The PDK used here is IHP SG13G2 with a modified .lib file: the timing, capacitance and power values were changed, while the .lef, .gds and wire RC files are unchanged. All results below are for the modified .lib, and differ from what the original PDK gives.

--- config.mk ---
export PLATFORM = ihp-sg13g2
export DESIGN_NAME = udma_jtag_fifo_host
export DESIGN_NICKNAME = d
export VERILOG_FILES = /design/src/rtl/udma_jtag_host_pkg.sv /design/src/rtl/udma_jtag_host_tckgen.sv /design/src/rtl/udma_jtag_fifo_host.sv
export SDC_FILE = /design/constraint.sdc
export NUM_CORES = 1
export LEC_CHECK = 0
export ABC_AREA = 1
export BUFFER_PORTS_ARGS = -buffer_cell sg13g2_buf_2
export CAP_MARGIN = 20
export CORE_MARGIN = 20
export CORE_UTILIZATION = 40
export CTS_BUF_LIST = sg13g2_buf_4 sg13g2_buf_8 sg13g2_buf_16
export CTS_CLUSTER_DIAMETER = 60
export CTS_CLUSTER_SIZE = 4
export DETAILED_ROUTE_END_ITERATION = 10
export GPL_ROUTABILITY_DRIVEN = 1
export LIB_FILES = /design/modified/sg13g2_stdcell_typ_1p20V_25C.lib
export PLACE_DENSITY_LB_ADDON = 0.25
export RECOVER_POWER = 100
export SETUP_SLACK_MARGIN = 0.2
export SYNTH_ARGS = -nofsm -noshare
export SYNTH_HDL_FRONTEND = slang
export SYNTH_SLANG_ARGS = --single-unit
--- constraint.sdc ---
create_clock -name clk_i -period 2.4 [get_ports clk_i]
set_input_delay 0.36 -clock clk_i [delete_from_list [all_inputs] [get_ports clk_i]]
set_output_delay 0.36 -clock clk_i [all_outputs]
set_load 0.02 [all_outputs]
--- src/rtl/udma_jtag_host_pkg.sv ---
// Shared types and constants for the uDMA JTAG FIFO host-side DR-scan initiator.
package udma_jtag_host_pkg;

    typedef enum logic [1:0] {
        ST_IDLE    = 2'd0,
        ST_CAPTURE = 2'd1,
        ST_SHIFT   = 2'd2,
        ST_UPDATE  = 2'd3
    } jtag_state_e;

    // Position of the valid flag inside a scan frame; data sits above it.
    localparam int unsigned FLAG_BIT = 0;

    function automatic int unsigned frame_w(input int unsigned data_width);
        return data_width + 1;
    endfunction

endpackage

--- src/rtl/udma_jtag_host_tckgen.sv ---
// TCK generator: divides clk_i down to TCK and flags the clk_i cycle of each TCK edge.
module udma_jtag_host_tckgen #(
    parameter int unsigned CLK_DIV = 4
) (
    input  logic clk_i,
    input  logic rst_i,
    input  logic en_i,
    input  logic idle_i,
    output logic tck_o,
    output logic tck_rise_c_o,
    output logic tck_fall_c_o
);

    localparam int unsigned DIV_W = (CLK_DIV > 1) ? $clog2(CLK_DIV) : 1;

    logic [DIV_W-1:0] div_q, div_d;
    logic             tck_q, tck_d;
    logic             run_c, wrap_c;

    // Disabling only stops TCK once the FSM is idle and TCK is already low.
    always_comb begin
        run_c  = en_i | ~idle_i | tck_q;
        wrap_c = run_c && (div_q == DIV_W'(CLK_DIV - 1));
        div_d  = div_q;
        tck_d  = tck_q;
        if (run_c) begin
            div_d = wrap_c ? '0 : div_q + DIV_W'(1);
        end
        if (wrap_c) begin
            tck_d = ~tck_q;
        end
    end

    always_ff @(posedge clk_i or posedge rst_i) begin
        if (rst_i) begin
            div_q <= '0;
            tck_q <= 1'b0;
        end else begin
            div_q <= div_d;
            tck_q <= tck_d;
        end
    end

    assign tck_o        = tck_q;
    assign tck_rise_c_o = wrap_c & ~tck_q;
    assign tck_fall_c_o = wrap_c &  tck_q;

endmodule

--- src/rtl/udma_jtag_fifo_host.sv ---
// JTAG DR-scan initiator: exchanges one flagged word per scan with a uDMA JTAG FIFO target.
module udma_jtag_fifo_host
    import udma_jtag_host_pkg::*;
#(
    parameter int unsigned DATA_WIDTH = 32,
    parameter int unsigned CLK_DIV    = 4
) (
    input  logic                  clk_i,
    input  logic                  rst_i,
    input  logic                  cfg_en_i,
    input  logic                  cfg_poll_en_i,
    input  logic [DATA_WIDTH-1:0] tx_data_i,
    input  logic                  tx_valid_i,
    output logic                  tx_ready_o,
    output logic [DATA_WIDTH-1:0] rx_data_o,
    output logic                  rx_valid_o,
    input  logic                  rx_ready_i,
    output logic                  busy_o,
    output logic                  jtag_tck_o,
    output logic                  jtag_tdi_o,
    input  logic                  jtag_tdo_i,
    output logic                  jtag_trstn_o,
    output logic                  jtag_capture_dr_o,
    output logic                  jtag_shift_dr_o,
    output logic                  jtag_update_dr_o,
    output logic                  jtag_pause_dr_o
);

    localparam int unsigned FRAME_W = frame_w(DATA_WIDTH);
    localparam int unsigned CNT_W   = $clog2(FRAME_W + 1);

    jtag_state_e               state_q, state_d;
    logic [FRAME_W-1:0]        shift_q, shift_d;
    logic [CNT_W-1:0]          cnt_q, cnt_d;
    logic                      tdi_q, tdi_d;
    logic                      cap_q, cap_d;
    logic                      sdr_q, sdr_d;
    logic                      upd_q, upd_d;
    logic                      busy_q, busy_d;
    logic                      trstn_q;
    logic [DATA_WIDTH-1:0]     rx_data_q, rx_data_d;
    logic                      rx_valid_q, rx_valid_d;
    logic                      tx_ready_c;
    logic                      rise_c, fall_c;

    udma_jtag_host_tckgen #(
        .CLK_DIV (CLK_DIV)
    ) u_tckgen (
        .clk_i        (clk_i),
        .rst_i        (rst_i),
        .en_i         (cfg_en_i),
        .idle_i       (state_q == ST_IDLE),
        .tck_o        (jtag_tck_o),
        .tck_rise_c_o (rise_c),
        .tck_fall_c_o (fall_c)
    );

    // Scan FSM: strobes and TDI move on TCK fall, TDO is captured on TCK rise.
    always_comb begin
        state_d    = state_q;
        shift_d    = shift_q;
        cnt_d      = cnt_q;
        tdi_d      = tdi_q;
        cap_d      = cap_q;
        sdr_d      = sdr_q;
        upd_d      = upd_q;
        rx_data_d  = rx_data_q;
        rx_valid_d = rx_valid_q;
        tx_ready_c = 1'b0;

        if (rx_valid_q && rx_ready_i) begin
            rx_valid_d = 1'b0;
        end

        case (state_q)
            ST_IDLE: begin
                if (fall_c && cfg_en_i && !rx_valid_q && (tx_valid_i || cfg_poll_en_i)) begin
                    if (tx_valid_i) begin
                        shift_d    = {tx_data_i, 1'b1};
                        tx_ready_c = 1'b1;
                    end else begin
                        shift_d = '0;
                    end
                    cap_d   = 1'b1;
                    state_d = ST_CAPTURE;
                end
            end
            ST_CAPTURE: begin
                if (fall_c) begin
                    cap_d   = 1'b0;
                    sdr_d   = 1'b1;
                    tdi_d   = shift_q[FLAG_BIT];
                    cnt_d   = '0;
                    state_d = ST_SHIFT;
                end
            end
            ST_SHIFT: begin
                if (rise_c) begin
                    shift_d = {jtag_tdo_i, shift_q[FRAME_W-1:1]};
                    cnt_d   = cnt_q + CNT_W'(1);
                end else if (fall_c) begin
                    if (cnt_q == CNT_W'(FRAME_W)) begin
                        sdr_d   = 1'b0;
                        upd_d   = 1'b1;
                        tdi_d   = 1'b0;
                        state_d = ST_UPDATE;
                    end else begin
                        tdi_d = shift_q[FLAG_BIT];
                    end
                end
            end
            ST_UPDATE: begin
                if (fall_c) begin
                    upd_d   = 1'b0;
                    state_d = ST_IDLE;
                    // Flag-0 frames carry no payload and are dropped.
                    if (shift_q[FLAG_BIT]) begin
                        rx_data_d  = shift_q[FRAME_W-1:1];
                        rx_valid_d = 1'b1;
                    end
                end
            end
            default: state_d = ST_IDLE;
        endcase

        busy_d = (state_d != ST_IDLE);
    end

    always_ff @(posedge clk_i or posedge rst_i) begin
        if (rst_i) begin
            state_q    <= ST_IDLE;
            shift_q    <= '0;
            cnt_q      <= '0;
            tdi_q      <= 1'b0;
            cap_q      <= 1'b0;
            sdr_q      <= 1'b0;
            upd_q      <= 1'b0;
            busy_q     <= 1'b0;
            trstn_q    <= 1'b0;
            rx_data_q  <= '0;
            rx_valid_q <= 1'b0;
        end else begin
            state_q    <= state_d;
            shift_q    <= shift_d;
            cnt_q      <= cnt_d;
            tdi_q      <= tdi_d;
            cap_q      <= cap_d;
            sdr_q      <= sdr_d;
            upd_q      <= upd_d;
            busy_q     <= busy_d;
            trstn_q    <= 1'b1;
            rx_data_q  <= rx_data_d;
            rx_valid_q <= rx_valid_d;
        end
    end

    assign tx_ready_o        = tx_ready_c;
    assign rx_data_o         = rx_data_q;
    assign rx_valid_o        = rx_valid_q;
    assign busy_o            = busy_q;
    assign jtag_tdi_o        = tdi_q;
    assign jtag_trstn_o      = trstn_q;
    assign jtag_capture_dr_o = cap_q;
    assign jtag_shift_dr_o   = sdr_q;
    assign jtag_update_dr_o  = upd_q;
    assign jtag_pause_dr_o   = 1'b0;

endmodule
--- ihp-sg13g2_excerpts/config.mk ---
# From ihp-sg13g2/config.mk (excerpt)
# A value set with ?= is a default, which the design's own settings replace.
export DONT_USE_CELLS += \
sg13g2_lgcp_1 \
sg13g2_sighold \
sg13g2_slgcp_1 \
sg13g2_dfrbp_2
export CORE_MARGIN ?= 17.5
export PLACE_DENSITY ?= 0.65
export MIN_ROUTING_LAYER    ?= Metal2
export MAX_ROUTING_LAYER    ?= Metal5
--- ihp-sg13g2_excerpts/tech.lef ---
# From ihp-sg13g2/lef/sg13g2_tech.lef (excerpt)
LAYER Metal1
  TYPE ROUTING ;
  DIRECTION HORIZONTAL ;
  PITCH 0.42 ;
  WIDTH 0.16 ;
END Metal1
LAYER Metal2
  TYPE ROUTING ;
  DIRECTION VERTICAL ;
  PITCH 0.48 ;
  WIDTH 0.20 ;
END Metal2
LAYER Metal3
  TYPE ROUTING ;
  DIRECTION HORIZONTAL ;
  PITCH 0.42 ;
  WIDTH 0.20 ;
END Metal3
LAYER Metal4
  TYPE ROUTING ;
  DIRECTION VERTICAL ;
  PITCH 0.48 ;
  WIDTH 0.20 ;
END Metal4
LAYER Metal5
  TYPE ROUTING ;
  DIRECTION HORIZONTAL ;
  PITCH 0.42 ;
  WIDTH 0.20 ;
END Metal5
# From ihp-sg13g2/lef/sg13g2_stdcell.lef (excerpt)
SITE CoreSite
  CLASS CORE ;
  SIZE 0.48 BY 3.78 ;
END CoreSite
--- ihp-sg13g2_excerpts/setRC.tcl ---
# From ihp-sg13g2/setRC.tcl (excerpt)
# kohm/um and pF/um, for estimates until the routed wires are extracted.
set_layer_rc -layer Metal2 -resistance 2.53519E-03 -capacitance 1.69121E-04
set_layer_rc -layer Metal3 -resistance 1.54329E-03 -capacitance 1.82832E-04
set_layer_rc -layer Metal4 -resistance 6.31424E-04 -capacitance 1.66454E-04
set_layer_rc -layer Metal5 -resistance 6.84051E-04 -capacitance 8.57431E-05
set_wire_rc -signal -resistance 2.07259E-03 -capacitance 1.73072E-04
set_wire_rc -clock -resistance 2.48603E-03 -capacitance 1.44812E-04
--- ihp-sg13g2_excerpts/modified/cells.lib ---
/* modified .lib (not the original values) */
/* An excerpt, not the whole library; the values are the modified ones that the flow read. It holds,
   for a selection of cell families, the type with the most total area after synthesis of run 1. It
   also covers part of the worst setup path after synthesis of run 1. Delay tables are given for
   some arcs of that path, cut to the rows and columns near its slews and loads. Further tables are
   examples, with their first few index points only. Other cells, attributes and tables are omitted.
   */
/* /design/modified/sg13g2_stdcell_typ_1p20V_25C.lib (modified) */
library (sg13g2_stdcell_typ_1p20V_25C) {
  delay_model : table_lookup;
  capacitive_load_unit (1,pf);
  leakage_power_unit : "1pW";
  time_unit : "1ns";
  voltage_unit : "1V";
  nom_voltage : 1.2;
  power_lut_template (POWER_7x7ds1) {
    variable_1 : input_transition_time;
    variable_2 : total_output_net_capacitance;
  }
  lu_table_template (TIMING_DELAY_7x7ds1) {
    variable_1 : input_net_transition;
    variable_2 : total_output_net_capacitance;
  }
  power_lut_template (passive_POWER_7x1ds1) {
    variable_1 : input_transition_time;
  }
  cell (sg13g2_a22oi_1) {
    area : 10.8486;
    cell_leakage_power : 299.948;
    pin (Y) {
      direction : "output";
      function : "!((A1*A2)+(B1*B2))";
      timing () {
        related_pin : "A1";
        timing_sense : negative_unate;
        timing_type : combinational;
        cell_rise (TIMING_DELAY_7x7ds1) {
          index_1 ("0.0186, 0.0966");
          index_2 ("0.001, 0.0234");
          values ( \
            "0.0400157, 0.137307", \
            "0.0607007, 0.161953" \
          );
        }
      }
    }
    pin (A1) {
      direction : "input";
      capacitance : 0.00391055;
    }
    pin (A2) {
      direction : "input";
      capacitance : 0.00390057;
    }
    pin (B1) {
      direction : "input";
      capacitance : 0.00382772;
    }
    pin (B2) {
      direction : "input";
      capacitance : 0.00379939;
    }
  }
  cell (sg13g2_buf_8) {
    area : 23.5872;
    cell_leakage_power : 1516.99;
    pin (X) {
      direction : "output";
      function : "A";
      timing () {
        related_pin : "A";
        timing_sense : positive_unate;
        timing_type : combinational;
        cell_rise (TIMING_DELAY_7x7ds1) {
          index_1 ("0.0186, 0.0966, 0.174");
          index_2 ("0.001, 0.1872");
          values ( \
            "0.0480485, 0.110691", \
            "0.0805635, 0.144218", \
            "0.101717, 0.16706" \
          );
        }
      }
    }
    pin (A) {
      direction : "input";
      capacitance : 0.0103646;
    }
  }
  cell (sg13g2_dfrbpq_1) {
    area : 48.9888;
    cell_leakage_power : 1010.82;
    pin (Q) {
      direction : "output";
      function : "IQ";
      timing () {
        related_pin : "CLK";
        timing_sense : non_unate;
        timing_type : rising_edge;
        cell_rise (TIMING_DELAY_7x7ds1) {
          index_1 ("0.0186, 0.0966, 0.174");
          index_2 ("0.001, 0.0234, 0.039");
          values ( \
            "0.0859716, 0.121856, 0.14568", \
            "0.106636, 0.142836, 0.166724", \
            "0.120754, 0.156888, 0.180769" \
          );
        }
      }
    }
    pin (CLK) {
      direction : "input";
      capacitance : 0.00373907;
      internal_power () {
        rise_power (passive_POWER_7x1ds1) {
          index_1 ("0.0186, 0.0966, 0.174");
          values ( \
            "0.00629668, 0.00607648, 0.00609153" \
          );
        }
      }
    }
    pin (D) {
      direction : "input";
      capacitance : 0.00191649;
    }
    pin (RESET_B) {
      direction : "input";
      capacitance : 0.00686699;
    }
    ff (IQ,IQN) {
      clear : "RESET_B'";
      clocked_on : "CLK";
      next_state : "D";
    }
  }
  cell (sg13g2_inv_1) {
    area : 5.4432;
    cell_leakage_power : 81.2741;
    pin (Y) {
      direction : "output";
      function : "!(A)";
      timing () {
        related_pin : "A";
        timing_sense : negative_unate;
        timing_type : combinational;
        cell_rise (TIMING_DELAY_7x7ds1) {
          index_1 ("0.0186, 0.0966");
          index_2 ("0.001, 0.0234");
          values ( \
            "0.0117219, 0.0483912", \
            "0.022705, 0.072606" \
          );
        }
      }
    }
    pin (A) {
      direction : "input";
      capacitance : 0.00352696;
    }
  }
  cell (sg13g2_nand2_1) {
    area : 7.2576;
    cell_leakage_power : 168.178;
    pin (Y) {
      direction : "output";
      function : "!(A*B)";
      timing () {
        related_pin : "B";
        timing_sense : negative_unate;
        timing_type : combinational;
        cell_fall (TIMING_DELAY_7x7ds1) {
          index_1 ("0.0186, 0.0966, 0.174");
          index_2 ("0.001, 0.0234");
          values ( \
            "0.0252438, 0.092286", \
            "0.04298, 0.118843", \
            "0.0532593, 0.141378" \
          );
        }
      }
    }
    pin (A) {
      direction : "input";
      capacitance : 0.00291479;
    }
    pin (B) {
      direction : "input";
      capacitance : 0.0030079;
    }
  }
  cell (sg13g2_nor2_1) {
    area : 7.2576;
    cell_leakage_power : 211.455;
    pin (Y) {
      direction : "output";
      function : "!(A+B)";
      internal_power () {
        related_pin : "B";
        rise_power (POWER_7x7ds1) {
          index_1 ("0.0186, 0.0966");
          index_2 ("0.001, 0.0234");
          values ( \
            "0.00163174, 0.00193694", \
            "0.00157081, 0.00175191" \
          );
        }
      }
    }
    pin (A) {
      direction : "input";
      capacitance : 0.0035576;
    }
    pin (B) {
      direction : "input";
      capacitance : 0.0034153;
    }
  }
  cell (sg13g2_nor2b_1) {
    area : 9.072;
    pin (Y) {
      direction : "output";
      function : "!(A+!B_N)";
      timing () {
        related_pin : "B_N";
        timing_sense : positive_unate;
        timing_type : combinational;
        cell_rise (TIMING_DELAY_7x7ds1) {
          index_1 ("0.0186, 0.0966");
          index_2 ("0.001, 0.0234");
          values ( \
            "0.0402587, 0.113791", \
            "0.0590402, 0.132712" \
          );
        }
      }
    }
    pin (A) {
      direction : "input";
      capacitance : 0.00342047;
    }
    pin (B_N) {
      direction : "input";
      capacitance : 0.00265114;
    }
  }
  cell (sg13g2_nor4_2) {
    area : 21.7728;
    pin (Y) {
      direction : "output";
      function : "!(A+B+C+D)";
      timing () {
        related_pin : "B";
        timing_sense : negative_unate;
        timing_type : combinational;
        cell_rise (TIMING_DELAY_7x7ds1) {
          index_1 ("0.0186, 0.0966");
          index_2 ("0.001, 0.0468");
          values ( \
            "0.0595851, 0.213477", \
            "0.0737923, 0.228428" \
          );
        }
      }
    }
    pin (A) {
      direction : "input";
      capacitance : 0.00673789;
    }
    pin (B) {
      direction : "input";
      capacitance : 0.00668908;
    }
    pin (C) {
      direction : "input";
      capacitance : 0.00663631;
    }
    pin (D) {
      direction : "input";
      capacitance : 0.00647474;
    }
  }
  cell (sg13g2_o21ai_1) {
    area : 9.072;
    cell_leakage_power : 219.087;
    pin (Y) {
      direction : "output";
      function : "!((A1+A2)*B1)";
      timing () {
        related_pin : "A1";
        timing_sense : negative_unate;
        timing_type : combinational;
        cell_rise (TIMING_DELAY_7x7ds1) {
          index_1 ("0.0186, 0.0966, 0.174");
          index_2 ("0.001, 0.0234");
          values ( \
            "0.0387681, 0.129704", \
            "0.055302, 0.148499", \
            "0.0660527, 0.164584" \
          );
        }
      }
      internal_power () {
        related_pin : "B1";
        rise_power (POWER_7x7ds1) {
          index_1 ("0.0186, 0.0966, 0.174");
          index_2 ("0.001, 0.0234, 0.039");
          values ( \
            "0.00124282, 0.0016197, 0.00161411", \
            "0.00113027, 0.00144649, 0.00147509", \
            "0.00123908, 0.00134034, 0.0014404" \
          );
        }
      }
    }
    pin (A1) {
      direction : "input";
      capacitance : 0.00357384;
    }
    pin (A2) {
      direction : "input";
      capacitance : 0.00354104;
    }
    pin (B1) {
      direction : "input";
      capacitance : 0.00340221;
    }
  }
  cell (sg13g2_tiehi) {
    area : 7.2576;
    cell_leakage_power : 72.5826;
    pin (L_HI) {
      direction : "output";
      function : "1";
    }
  }
  cell (sg13g2_xnor2_1) {
    area : 14.5152;
    cell_leakage_power : 424.592;
    pin (Y) {
      direction : "output";
      function : "!(A^B)";
      timing () {
        related_pin : "A";
        timing_sense : non_unate;
        timing_type : combinational;
        cell_rise (TIMING_DELAY_7x7ds1) {
          index_1 ("0.0186, 0.0966, 0.174");
          index_2 ("0.001, 0.0234, 0.039");
          values ( \
            "0.0435169, 0.149132, 0.221078", \
            "0.0655502, 0.174866, 0.247103", \
            "0.0792378, 0.197094, 0.269954" \
          );
        }
      }
    }
    pin (A) {
      direction : "input";
      capacitance : 0.00803916;
    }
    pin (B) {
      direction : "input";
      capacitance : 0.00727628;
    }
  }
}
The following results are with the modified .lib, not the original.
**Use of the excerpt's cells after synthesis of run 1**

Instances and area:

| cell type | count | area (um2) |
|---|---|---|
| dfrbpq_1 | 83 | 4066.1 |
| nor2_1 | 62 | 450.0 |
| o21ai_1 | 41 | 372.0 |
| a22oi_1 | 32 | 347.2 |
| nand2_1 | 44 | 319.3 |
| inv_1 | 54 | 293.9 |
| nor2b_1 | 28 | 254.0 |
| buf_8 | 9 | 212.3 |
| nor4_2 | 1 | 21.8 |
| xnor2_1 | 1 | 14.5 |
| tiehi | 1 | 7.3 |
| other types (12) | 80 | 798.3 |
| total | 436 | 7156.6 |

**Slew, load and delay along the worst setup path after synthesis of run 1**

OpenSTA, ideal clock, no wires.

- Path type: input to output
- Arrival at the input port: 0.3600 ns

Arc by arc:

| cell type | timing arc | transitions | input slew (ns) | fanout | load capacitance (pF) | cell delay (ns) |
|---|---|---|---|---|---|---|
| nand2_1 | B to Y | rise to fall | 0.0000 | 1 | 0.0067 | 0.0376 |
| nor4_2 | B to Y | fall to rise | 0.0363 | 1 | 0.0105 | 0.0949 |
| buf_8 | A to X | rise to rise | 0.0907 | 10 | 0.0592 | 0.0980 |
| buf_8 | A to X | rise to rise | 0.0389 | 10 | 0.0339 | 0.0676 |
| nor2b_1 | B_N to Y | rise to rise | 0.0268 | 1 | 0.0200 | 0.1046 |

- Arrival time: 0.7627 ns
- Data required time: 2.0400 ns
- Slack: 1.2773 ns

The following results are with the modified .lib, not the original.
==> flow_metrics.env, run 1 <==
export IMPL_status="complete, but fails checks"
export IMPL_failed_checks="max-fanout violations"
export IMPL_drv_fanout=1
export IMPL_setup_violations=0
export IMPL_finalMaxSlewViolations=0
export IMPL_setup_tns_ns=0
export IMPL_cts_buffers=17
export IMPL_hold_violations=0
export IMPL_grt_antenna_before_repair=0
export IMPL_worstHoldStart="tx_data_i[17]"
export IMPL_grt_pass1_wl_um=21600
export IMPL_finalWirelength_um=13700
export IMPL_syn_avg_cell_area_um2=16.4
export IMPL_power_leakage_nw=827
export IMPL_path_clk_slew_ns=0.03
export IMPL_syn_to_final_growth_pct=19.3
export IMPL_r2r_end="shift_q[23]$_DFFE_PP0P_"
export IMPL_crit_start="u_tckgen.tck_o$_DFFE_PP0P_"
export IMPL_n_antenna_cell=0
export IMPL_drtAntennaViolNets=0
export IMPL_yosys_warnings=1
export IMPL_r2r_cells=8
export IMPL_clk_latency_ns=0.44
export IMPL_drtPass1Iterations=4
export IMPL_grt_pass1_vias=3251
export IMPL_n_tap_cell=0
export IMPL_drive_gt1_frac=0.115
export IMPL_path_class="reg -> out"
export IMPL_worstHoldPathCells=4
export IMPL_ys_seq_area_frac=0.568
export IMPL_clk_path_buf_depth=2
export IMPL_cts_tree="built"
export IMPL_preCtsSetupSlack_ns=1.11
export IMPL_final_common_cell="buf_1"
export IMPL_drcViolationCount=0
export IMPL_synth_seq_cells=83
export IMPL_grt_overflow_total=0
export IMPL_start_util=0.417
export IMPL_wl_metal2_um=7220
export IMPL_syn_area_um2=7160
export IMPL_drtIter0Drc=122
export IMPL_post_route_period_util=0.619
export IMPL_cellPowerDensity_nw_per_um2=520
export IMPL_switchingPower_mw=1.42
export IMPL_die_w_um=174
export IMPL_gp_congestion=0.535
export IMPL_nNetsFinal=593
export IMPL_seqPwrFrac=0.384
export IMPL_timing_critical_path_fanout_max=6
export IMPL_critPathRequiredTime_ns=2.04
export IMPL_finalWorstSetupSlack_ns=0.914
export IMPL_clock_sinks=83
export IMPL_fmax_mhz=673
export IMPL_rsz0062_at_grt="no"
export IMPL_slew_headroom=0.865
export IMPL_final_min_clock_period_ns=1.49
export IMPL_arrival_ns=1.13
export IMPL_worstHoldPathType="in -> reg"
export IMPL_skew_ns=0.0164
export IMPL_vdd_drop_max_mv=5.16
export IMPL_route_metal4_wl_um=140
export IMPL_syn_inst=436
export IMPL_mostFrequentLayoutCells="buf_1 (86), dfrbpq_1 (83), inv_1 (67)"
export IMPL_top_layer="Metal5"
export IMPL_viasPerCell=5.68
export IMPL_routed_via_count=3208
export IMPL_r2r_setup_slack_ns=1.18
export IMPL_die_h_um=174
export IMPL_syn_nets=475
export IMPL_end_kind="output pin"
export IMPL_dieArea_um2=30200
export IMPL_worstHoldEndpoint="shift_q[18]$_DFFE_PP0P_"
export IMPL_p_int_mw=3.03
export IMPL_cap_violations=0
export IMPL_rows=34
export IMPL_portBuffers=79
export IMPL_critPathLaunchType="flop"
export IMPL_gr_usage_all_layers=0.0635
export IMPL_htree_levels=4
export IMPL_metal3_length_um=6370
export IMPL_tightest_slew_ns=0.338
export IMPL_p_comb_frac=0.237
export IMPL_grt_max_degree=17
export IMPL_wl_per_cell_um=24.3
export IMPL_io_pins=81
export IMPL_dp_hpwl_um=10800
export IMPL_core_area_um2=17100
export IMPL_swShare=0.319
export IMPL_cts_root_buf="buf_4"
export IMPL_clkPwrFrac=0.378
export IMPL_synth_distinct_cells=23
export IMPL_reg2reg_from="u_tckgen.tck_o$_DFFE_PP0P_"
cells by family (layout without fill, tap and decap cells):
logic type	after synthesis	count (layout)	share of synthesized area
other	2	2	0.00203
buffers and inverters	80	209	0.0951
AO/OA/AOI/OAI	77	77	0.106
flip-flops	83	83	0.568
AND/OR/NAND/NOR	193	193	0.227
XOR/XNOR	1	1	0.00203
metal layers:
metal | vias up | track usage
Metal4 | 2 | 0
Metal5 | - | 0
Metal2 | 1442 | 0.157
Metal1 | 1725 | -
Metal3 | 39 | 0.103
layout make-up:
cell class | instances | area, µm²
Clock inverter | 13 | 70.8
Fill cell | 1002 | 8610
Timing Repair Buffer | 125 | 985
Tie cell | 2 | 14.5
Multi-Input combinational cell | 271 | 2370
Clock buffer | 17 | 740
Sequential cell | 83 | 4070
Inverter | 54 | 294
metrics by stage:
step,power (mW),hold WS [ns],area (µm²),std cells,util
CTS,4.53,0.0164,8630,564,0.503
global placement,2.80,0.157,7820,534,0.456
finish,4.44,0.0967,8540,565,0.498
detailed placement,2.82,0.158,7820,534,0.456
floorplan,2.49,0.153,7160,436,-
global route,4.70,0.0520,8540,565,0.498
worst max-delay path by stage:
stage                                         end  slack, ns  depth (start not counted)
final                                  tx_ready_o       0.91                          4
after CTS                              tx_ready_o       0.96                          4
after global placement    shift_q[19]$_DFFE_PP0P_       1.14                          9
after detailed placement  shift_q[24]$_DFFE_PP0P_       1.11                          9
after global routing                   tx_ready_o       0.81                          4
after floorplan                  busy_o$_DFF_PP0_       0.91                          1
timing repair:
item | 4_1_cts | 5_1_grt
gates resized for setup | 0 | 0
endpoints found under the hold margin | 0 | 1
setup buffers | 0 | 0
hold buffers | 0 | 1
endpoints found under the setup margin | 0 | 0
power by group through the flow:
stage / logic (mW) / registers, mW / clock network [mW]
after detailed placement: 1.10 / 1.72 / 0
after floorplan: 0.744 / 1.75 / 0
final: 1.05 / 1.71 / 1.68
after global routing: 1.18 / 1.75 / 1.77
after global placement: 1.08 / 1.72 / 0
after CTS: 1.11 / 1.72 / 1.70
sequential cells by signal, summed over array words and instances, names as in the netlist:
name and flops:
rx_valid_o 1, state_q 2, u_tckgen.tck_o 1, u_tckgen.div_q 2
busy_o 1, jtag_update_dr_o 1, jtag_capture_dr_o 1, jtag_shift_dr_o 1
jtag_tdi_o 1, shift_q 33, cnt_q 6, jtag_trstn_o 1
rx_data_o 32
worst max-delay path, cell delays in order (launching register included):
cell      delay (ns)
dfrbpq_1        0.13
nand3_1         0.15
nor4_1          0.20
nor2b_1         0.10
buf_1           0.12
Yosys cell counts (all sizes together):
master	instances	share of area
buf	26	0.054
tiehi	1	0.0010
nor3	38	0.049
inv	54	0.041
nand2	44	0.045
a21oi	3	0.0038
nor2b	38	0.053
nor2	64	0.066
nand3	6	0.0076
tielo	1	0.0010
dfrbpq	83	0.57
o21ai	41	0.052
nor4	3	0.0061
a22oi	32	0.049
a21o	1	0.0018
xnor2	1	0.0020
Power figures use the tool's default switching activity.
==> run 2: changes to the inputs <==
--- a/config.mk
+++ b/config.mk
@@ -5,7 +5,7 @@
 export SDC_FILE = /design/constraint.sdc
 export NUM_CORES = 1
 export LEC_CHECK = 0
-export ABC_AREA = 1
+export ABC_AREA = 0
 export BUFFER_PORTS_ARGS = -buffer_cell sg13g2_buf_2
 export CAP_MARGIN = 20
 export CORE_MARGIN = 20
==> constraint.sdc (replaced) <==
create_clock -name clk_i -period 1.3 [get_ports clk_i]
set_input_delay 0.195 -clock clk_i [delete_from_list [all_inputs] [get_ports clk_i]]
set_output_delay 0.195 -clock clk_i [all_outputs]
set_load 0.02 [all_outputs]
The following results are with the modified .lib, not the original.
==> flow_metrics.env, run 2 <==
export IMPL_nNetsFinal=548
export IMPL_arrival_ns=1.00
export IMPL_timing_critical_path_fanout_max=2
export IMPL_cts_root_buf="buf_4"
export IMPL_multi_input_area_um2=2500
export IMPL_netlist_top_cells_count="dfrbpq_1 (83), mux2_1 (69), o21ai_1 (40), inv_1 (39), nand3_1 (36)"
export IMPL_drv_fanout=1
export IMPL_r2r_end="rx_data_o[9]$_DFFE_PP0P_"
export IMPL_r2r_cells=6
export IMPL_stdcell_count=520
export IMPL_fill_cells=949
export IMPL_drtIter0Drc=97
export IMPL_yosys_cell_count_top_type="dfrbpq_1"
export IMPL_end_kind="output pin"
export IMPL_gr_usage_all_layers=0.0619
export IMPL_setup_violations=0
export IMPL_power_leakage_nw=800
export IMPL_gp_congestion=0.541
export IMPL_core_area_um2=17100
export IMPL_finalWorstSetupSlack_ns=0.104
export IMPL_rsz0062_at_grt="yes"
export IMPL_drcViolationCount=0
export IMPL_syn_nets=388
export IMPL_drive_gt1_frac=0.121
export IMPL_grt_overflow_total=0
export IMPL_skew_ns=0.00592
export IMPL_critPathRequiredTime_ns=1.11
export IMPL_htree_levels=4
export IMPL_totalPowerFinal_mw=7.88
export IMPL_viasPerCell=5.61
export IMPL_final_cell_area_um2=9190
export IMPL_drtAntennaViolNets=0
export IMPL_final_common_cell="buf_1"
export IMPL_preCtsSetupSlack_ns=0.156
export IMPL_dp_cells=451
export IMPL_worstHoldPathCells=4
export IMPL_synthFlopType="dfrbpq_1"
export IMPL_wl_per_cell_um=26.0
export IMPL_critPathLaunchType="flop"
export IMPL_n_tap_cell=0
export IMPL_grt_pass1_wl_um=21000
export IMPL_synth_seq_cells=83
export IMPL_drtPass1Iterations=4
export IMPL_routed_via_count=2916
export IMPL_vdd_drop_max_mv=7.76
export IMPL_yosysTopAreaCell="dfrbpq_1"
export IMPL_cellPowerDensity_nw_per_um2=858
export IMPL_die_w_um=174
export IMPL_failed_checks="max-fanout violations"
export IMPL_cts_buffers=17
export IMPL_fmax_mhz=836
export IMPL_dp_hpwl_um=9970
export IMPL_yosysTopAreaCellShare=0.568
export IMPL_start_util=0.417
export IMPL_cts_tree="built"
export IMPL_syn_avg_cell_area_um2=20.5
export IMPL_crit_chain="and3_2 -> and4_2 -> and2_1 -> buf_2"
export IMPL_die_h_um=174
export IMPL_cap_violations=0
export IMPL_r2r_setup_slack_ns=0.18
export IMPL_grt_max_degree=17
export IMPL_largest_register="shift_q"
export IMPL_grt_pass1_vias=3080
export IMPL_syn_inst=349
export IMPL_slowest_delay_ns=0.16
export IMPL_post_dp_cell_area_um2=7880
export IMPL_ys_seq_area_frac=0.568
export IMPL_clk_path_buf_depth=2
export IMPL_syn_to_final_growth_pct=28.5
export IMPL_clk_latency_ns=0.43
export IMPL_n_antenna_cell=0
export IMPL_ys_top_cells_by_area="dfrbpq_1 (57%), mux2_1 (18%), o21ai_1 (5.1%)"
export IMPL_worstHoldEndpoint="shift_q[29]$_DFFE_PP0P_"
export IMPL_tightest_slew_ns=0.329
export IMPL_crit_slowest_cell="and4_2"
export IMPL_dieArea_um2=30200
export IMPL_worstHoldStart="tx_data_i[28]"
export IMPL_setup_tns_ns=0
export IMPL_hold_violations=0
export IMPL_regArea_um2=4070
export IMPL_rows=34
export IMPL_reg2reg_from="u_tckgen.tck_o$_DFFE_PP0P_"
export IMPL_synth_distinct_cells=27
export IMPL_holdWs_ns=0.00332
export IMPL_finalMaxSlewViolations=0
export IMPL_slew_headroom=0.869
export IMPL_yosys_warnings=1
export IMPL_post_route_period_util=0.920
export IMPL_mostFrequentLayoutCells="buf_1 (89), dfrbpq_1 (80), mux2_1 (69)"
export IMPL_io_pins=81
export IMPL_final_core_util=0.536
export IMPL_finalWirelength_um=13500
export IMPL_clock_sinks=83
export IMPL_portBuffers=79
export IMPL_status="complete, but fails checks"
export IMPL_final_min_clock_period_ns=1.20
export IMPL_worstHoldPathType="in -> reg"
export IMPL_path_clk_slew_ns=0.03
export IMPL_syn_area_um2=7150
export IMPL_grt_antenna_before_repair=0
export IMPL_largest_register_ffs=33
export IMPL_path_class="reg -> out"
[run 2: cell count changes after synthesis, sizes merged, moves of 30 or more]
cell   delta
mux2     +69
nor2     -56
nand2    -36
a22oi    -32
nor2b    -32
nand3    +30
nor3     -30
[run 2: cell families after synthesis]
| kind of cell | Yosys count | synth area share |
|---|---|---|
| buf+inv | 61 | 0.0794 |
| xor+xnor | 2 | 0.00406 |
| other cells | 2 | 0.00203 |
| simple gates | 81 | 0.105 |
| flops | 83 | 0.568 |
| compound gates | 51 | 0.0665 |
| mux | 69 | 0.175 |
[run 2: final cells by class]
type,instances,area share
clock inverter,13,0.00770
clock buffer,17,0.0806
multi-input combinational,203,0.272
tie,2,0.00158
timing repair buffer,163,0.172
inverter,39,0.0231
sequential,83,0.443
[run 2: where the power goes]
part           switching, mW  total, mW  internal (mW)
clock                   1.01       3.10           2.09
sequential             0.354       2.88           2.53
combinational           1.03       1.89          0.863
[run 2: worst max path at each step]
| stage | start | to | slack [ns] | cells past startpoint |
|---|---|---|---|---|
| floorplan | u_tckgen.tck_o$_DFFE_PP0P_ | rx_data_o[10]$_DFFE_PP0P_ | 0.39 | 6 |
| finish | u_tckgen.tck_o$_DFFE_PP0P_ | tx_ready_o | 0.10 | 4 |
| detailed placement | tx_valid_i | shift_q[21]$_DFFE_PP0P_ | 0.16 | 6 |
| global route | u_tckgen.tck_o$_DFFE_PP0P_ | tx_ready_o | 0.04 | 4 |
| global placement | tx_valid_i | shift_q[25]$_DFFE_PP0P_ | 0.19 | 6 |
| CTS | u_tckgen.tck_o$_DFFE_PP0P_ | tx_ready_o | 0.08 | 4 |
[run 2: layer usage]
layer | share of wire | GRT usage | routed length [µm] | vias to the layer above
Metal3 | 0.44 | 0.0955 | 5980 | 20
Metal4 | 0.0056 | 0 | 76 | 0
Metal5 | 0 | 0 | 0 | -
Metal1 | - | - | - | 1586
Metal2 | 0.55 | 0.160 | 7440 | 1310
[run 2: timing repair]
action	CTS	global route
hold buffers	34	0
pin swaps	1	0
gates resized for setup	3	0
endpoints found under the setup margin	1	1
gates cloned	0	0
hold endpoints to repair	35	0
setup buffers	5	0
[run 2: critical path: cells and delay by family, from the launching register on]
kind / cells / cell delay [ns]
AND/OR/NAND/NOR: 3 / 0.39
flip-flops: 1 / 0.10
buffers and inverters: 1 / 0.09
==> run 3: changes to the inputs <==
--- a/config.mk
+++ b/config.mk
@@ -16,7 +16,7 @@
 export DETAILED_ROUTE_END_ITERATION = 10
 export GPL_ROUTABILITY_DRIVEN = 1
 export LIB_FILES = /design/modified/sg13g2_stdcell_typ_1p20V_25C.lib
-export PLACE_DENSITY_LB_ADDON = 0.25
+export PLACE_DENSITY = 0.61
 export RECOVER_POWER = 100
 export SETUP_SLACK_MARGIN = 0.2
 export SYNTH_ARGS = -nofsm -noshare
The following results are with the modified .lib, not the original.
==> flow_metrics.env, run 3 (synthesis results as in run 2) <==
export IMPL_drtIter0Drc=142
export IMPL_largest_register_ffs=33
export IMPL_worstHoldPathType="in -> reg"
export IMPL_drtAntennaViolNets=0
export IMPL_setup_tns_ns=0
export IMPL_totalPowerFinal_mw=7.83
export IMPL_nNetsFinal=549
export IMPL_drv_fanout=1
export IMPL_final_min_clock_period_ns=1.21
export IMPL_mostFrequentLayoutCells="buf_1 (88), dfrbpq_1 (80), mux2_1 (69)"
export IMPL_end_kind="output pin"
export IMPL_vdd_drop_max_mv=13.1
export IMPL_wl_metal2_um=6920
export IMPL_seqPwrFrac=0.368
export IMPL_grt_pass1_vias=3167
export IMPL_syn_to_final_growth_pct=28.6
export IMPL_hold_violations=0
export IMPL_dp_hpwl_um=9510
export IMPL_rows=34
export IMPL_holdWs_ns=0.0342
export IMPL_tightest_slew_ns=0.333
export IMPL_grt_pass1_wl_um=20600
export IMPL_dieArea_um2=30200
export IMPL_swShare=0.300
export IMPL_path_class="reg -> out"
export IMPL_failed_checks="max-fanout violations"
export IMPL_drtPass1Iterations=4
export IMPL_wl_per_cell_um=24.8
export IMPL_dp_cells=450
export IMPL_die_w_um=174
export IMPL_p_comb_frac=0.238
export IMPL_drive_gt1_frac=0.121
export IMPL_status="complete, but fails checks"
export IMPL_clkPwrFrac=0.394
export IMPL_n_tap_cell=0
export IMPL_cts_buffers=17
export IMPL_start_util=0.417
export IMPL_clk_path_buf_depth=2
export IMPL_metal3_length_um=5890
export IMPL_power_leakage_nw=806
export IMPL_gp_congestion=0.531
export IMPL_routed_via_count=2845
export IMPL_skew_ns=0.0150
export IMPL_n_antenna_cell=0
export IMPL_cts_root_buf="buf_4"
export IMPL_switchingPower_mw=2.35
export IMPL_clk_latency_ns=0.43
export IMPL_final_common_cell="buf_1"
export IMPL_rsz0062_at_grt="yes"
export IMPL_route_metal4_wl_um=97
export IMPL_fill_cells=928
export IMPL_slew_headroom=0.867
export IMPL_stdcell_count=521
export IMPL_io_pins=81
export IMPL_cap_violations=0
export IMPL_grt_max_degree=17
export IMPL_core_area_um2=17100
export IMPL_grt_overflow_total=0
export IMPL_post_route_period_util=0.928
export IMPL_die_h_um=174
export IMPL_largest_register="shift_q"
export IMPL_finalMaxSlewViolations=0
export IMPL_arrival_ns=1.01
export IMPL_cts_tree="built"
export IMPL_setup_violations=0
export IMPL_timing_critical_path_fanout_max=2
export IMPL_cellPowerDensity_nw_per_um2=851
export IMPL_critPathRequiredTime_ns=1.11
export IMPL_clock_sinks=83
export IMPL_finalWirelength_um=12900
export IMPL_p_int_mw=5.48
export IMPL_drcViolationCount=0
export IMPL_critPathLaunchType="flop"
export IMPL_grt_antenna_before_repair=0
export IMPL_viasPerCell=5.46
export IMPL_gr_usage_all_layers=0.0603
export IMPL_path_clk_slew_ns=0.03
export IMPL_portBuffers=79
export IMPL_htree_levels=4
export IMPL_fmax_mhz=829
-- run 3: layout make-up --
cell class | count | area, µm² | area share
Multi-Input combinational cell | 203 | 2500 | 0.272
Inverter | 39 | 212 | 0.0231
Clock inverter | 13 | 70.8 | 0.00769
Sequential cell | 83 | 4070 | 0.443
Clock buffer | 17 | 740 | 0.0805
Tie cell | 2 | 14.5 | 0.00158
Timing Repair Buffer | 164 | 1590 | 0.173
-- run 3: power by group through the flow --
stage               logic, mW  registers (mW)  clock network (mW)
finish                   1.86            2.88                3.09
global route             2.07            2.95                3.26
CTS                      1.92            2.90                3.14
detailed placement       1.78            2.94                   0
global placement         1.75            2.93                   0
floorplan                1.33            2.90                   0
-- run 3: path summary, 6_finish.rpt --
path                                              to  cells past startpoint                           from  slack, ns
max in group asynchronous   rx_data_o[1]$_DFFE_PP0P_                      5                          rst_i       0.48
setup / recovery                          tx_ready_o                      4  u_tckgen.div_q[0]$_DFFE_PP0P_       0.09
min in group asynchronous  rx_data_o[21]$_DFFE_PP0P_                      3                          rst_i       0.30
hold / removal                shift_q[3]$_DFFE_PP0P_                      4                     tx_valid_i       0.03
hold reg to reg               jtag_tdi_o$_DFFE_PP0P_                      2         jtag_tdi_o$_DFFE_PP0P_       0.17
setup reg to reg           rx_data_o[26]$_DFFE_PP0P_                      6  u_tckgen.div_q[0]$_DFFE_PP0P_       0.11
-- run 3: timing repair --
item,CTS,global route
pin swaps,1,0
endpoints found under the setup margin,1,16
hold buffers,36,0
gates resized for setup,3,3
cloned,0,0
setup buffers,5,0
hold endpoints to repair,39,0
-- run 3: worst max-delay path, stage by stage (launching register included) --
cell and delay (ns):
dfrbpq_2 0.10, and3_2 0.13, and4_2 0.16, and2_1 0.09, buf_2 0.09
-- run 3: metrics by stage --
stage	util	cell area, µm²	setup WS (ns)
floorplan	-	7150	0.386
global placement	0.458	7850	0.187
detailed placement	0.458	7850	0.162
CTS	0.542	9300	0.0872
global route	0.536	9200	0.0146
finish	0.536	9200	0.0931
-- run 3: per-layer routing --
layer / track usage / vias to the layer above / part of all wire
Metal1: - / 1590 / -
Metal2: 0.147 / 1235 / 0.54
Metal3: 0.0997 / 20 / 0.46
Metal4: 0 / 0 / 0.0075
Metal5: 0 / - / 0
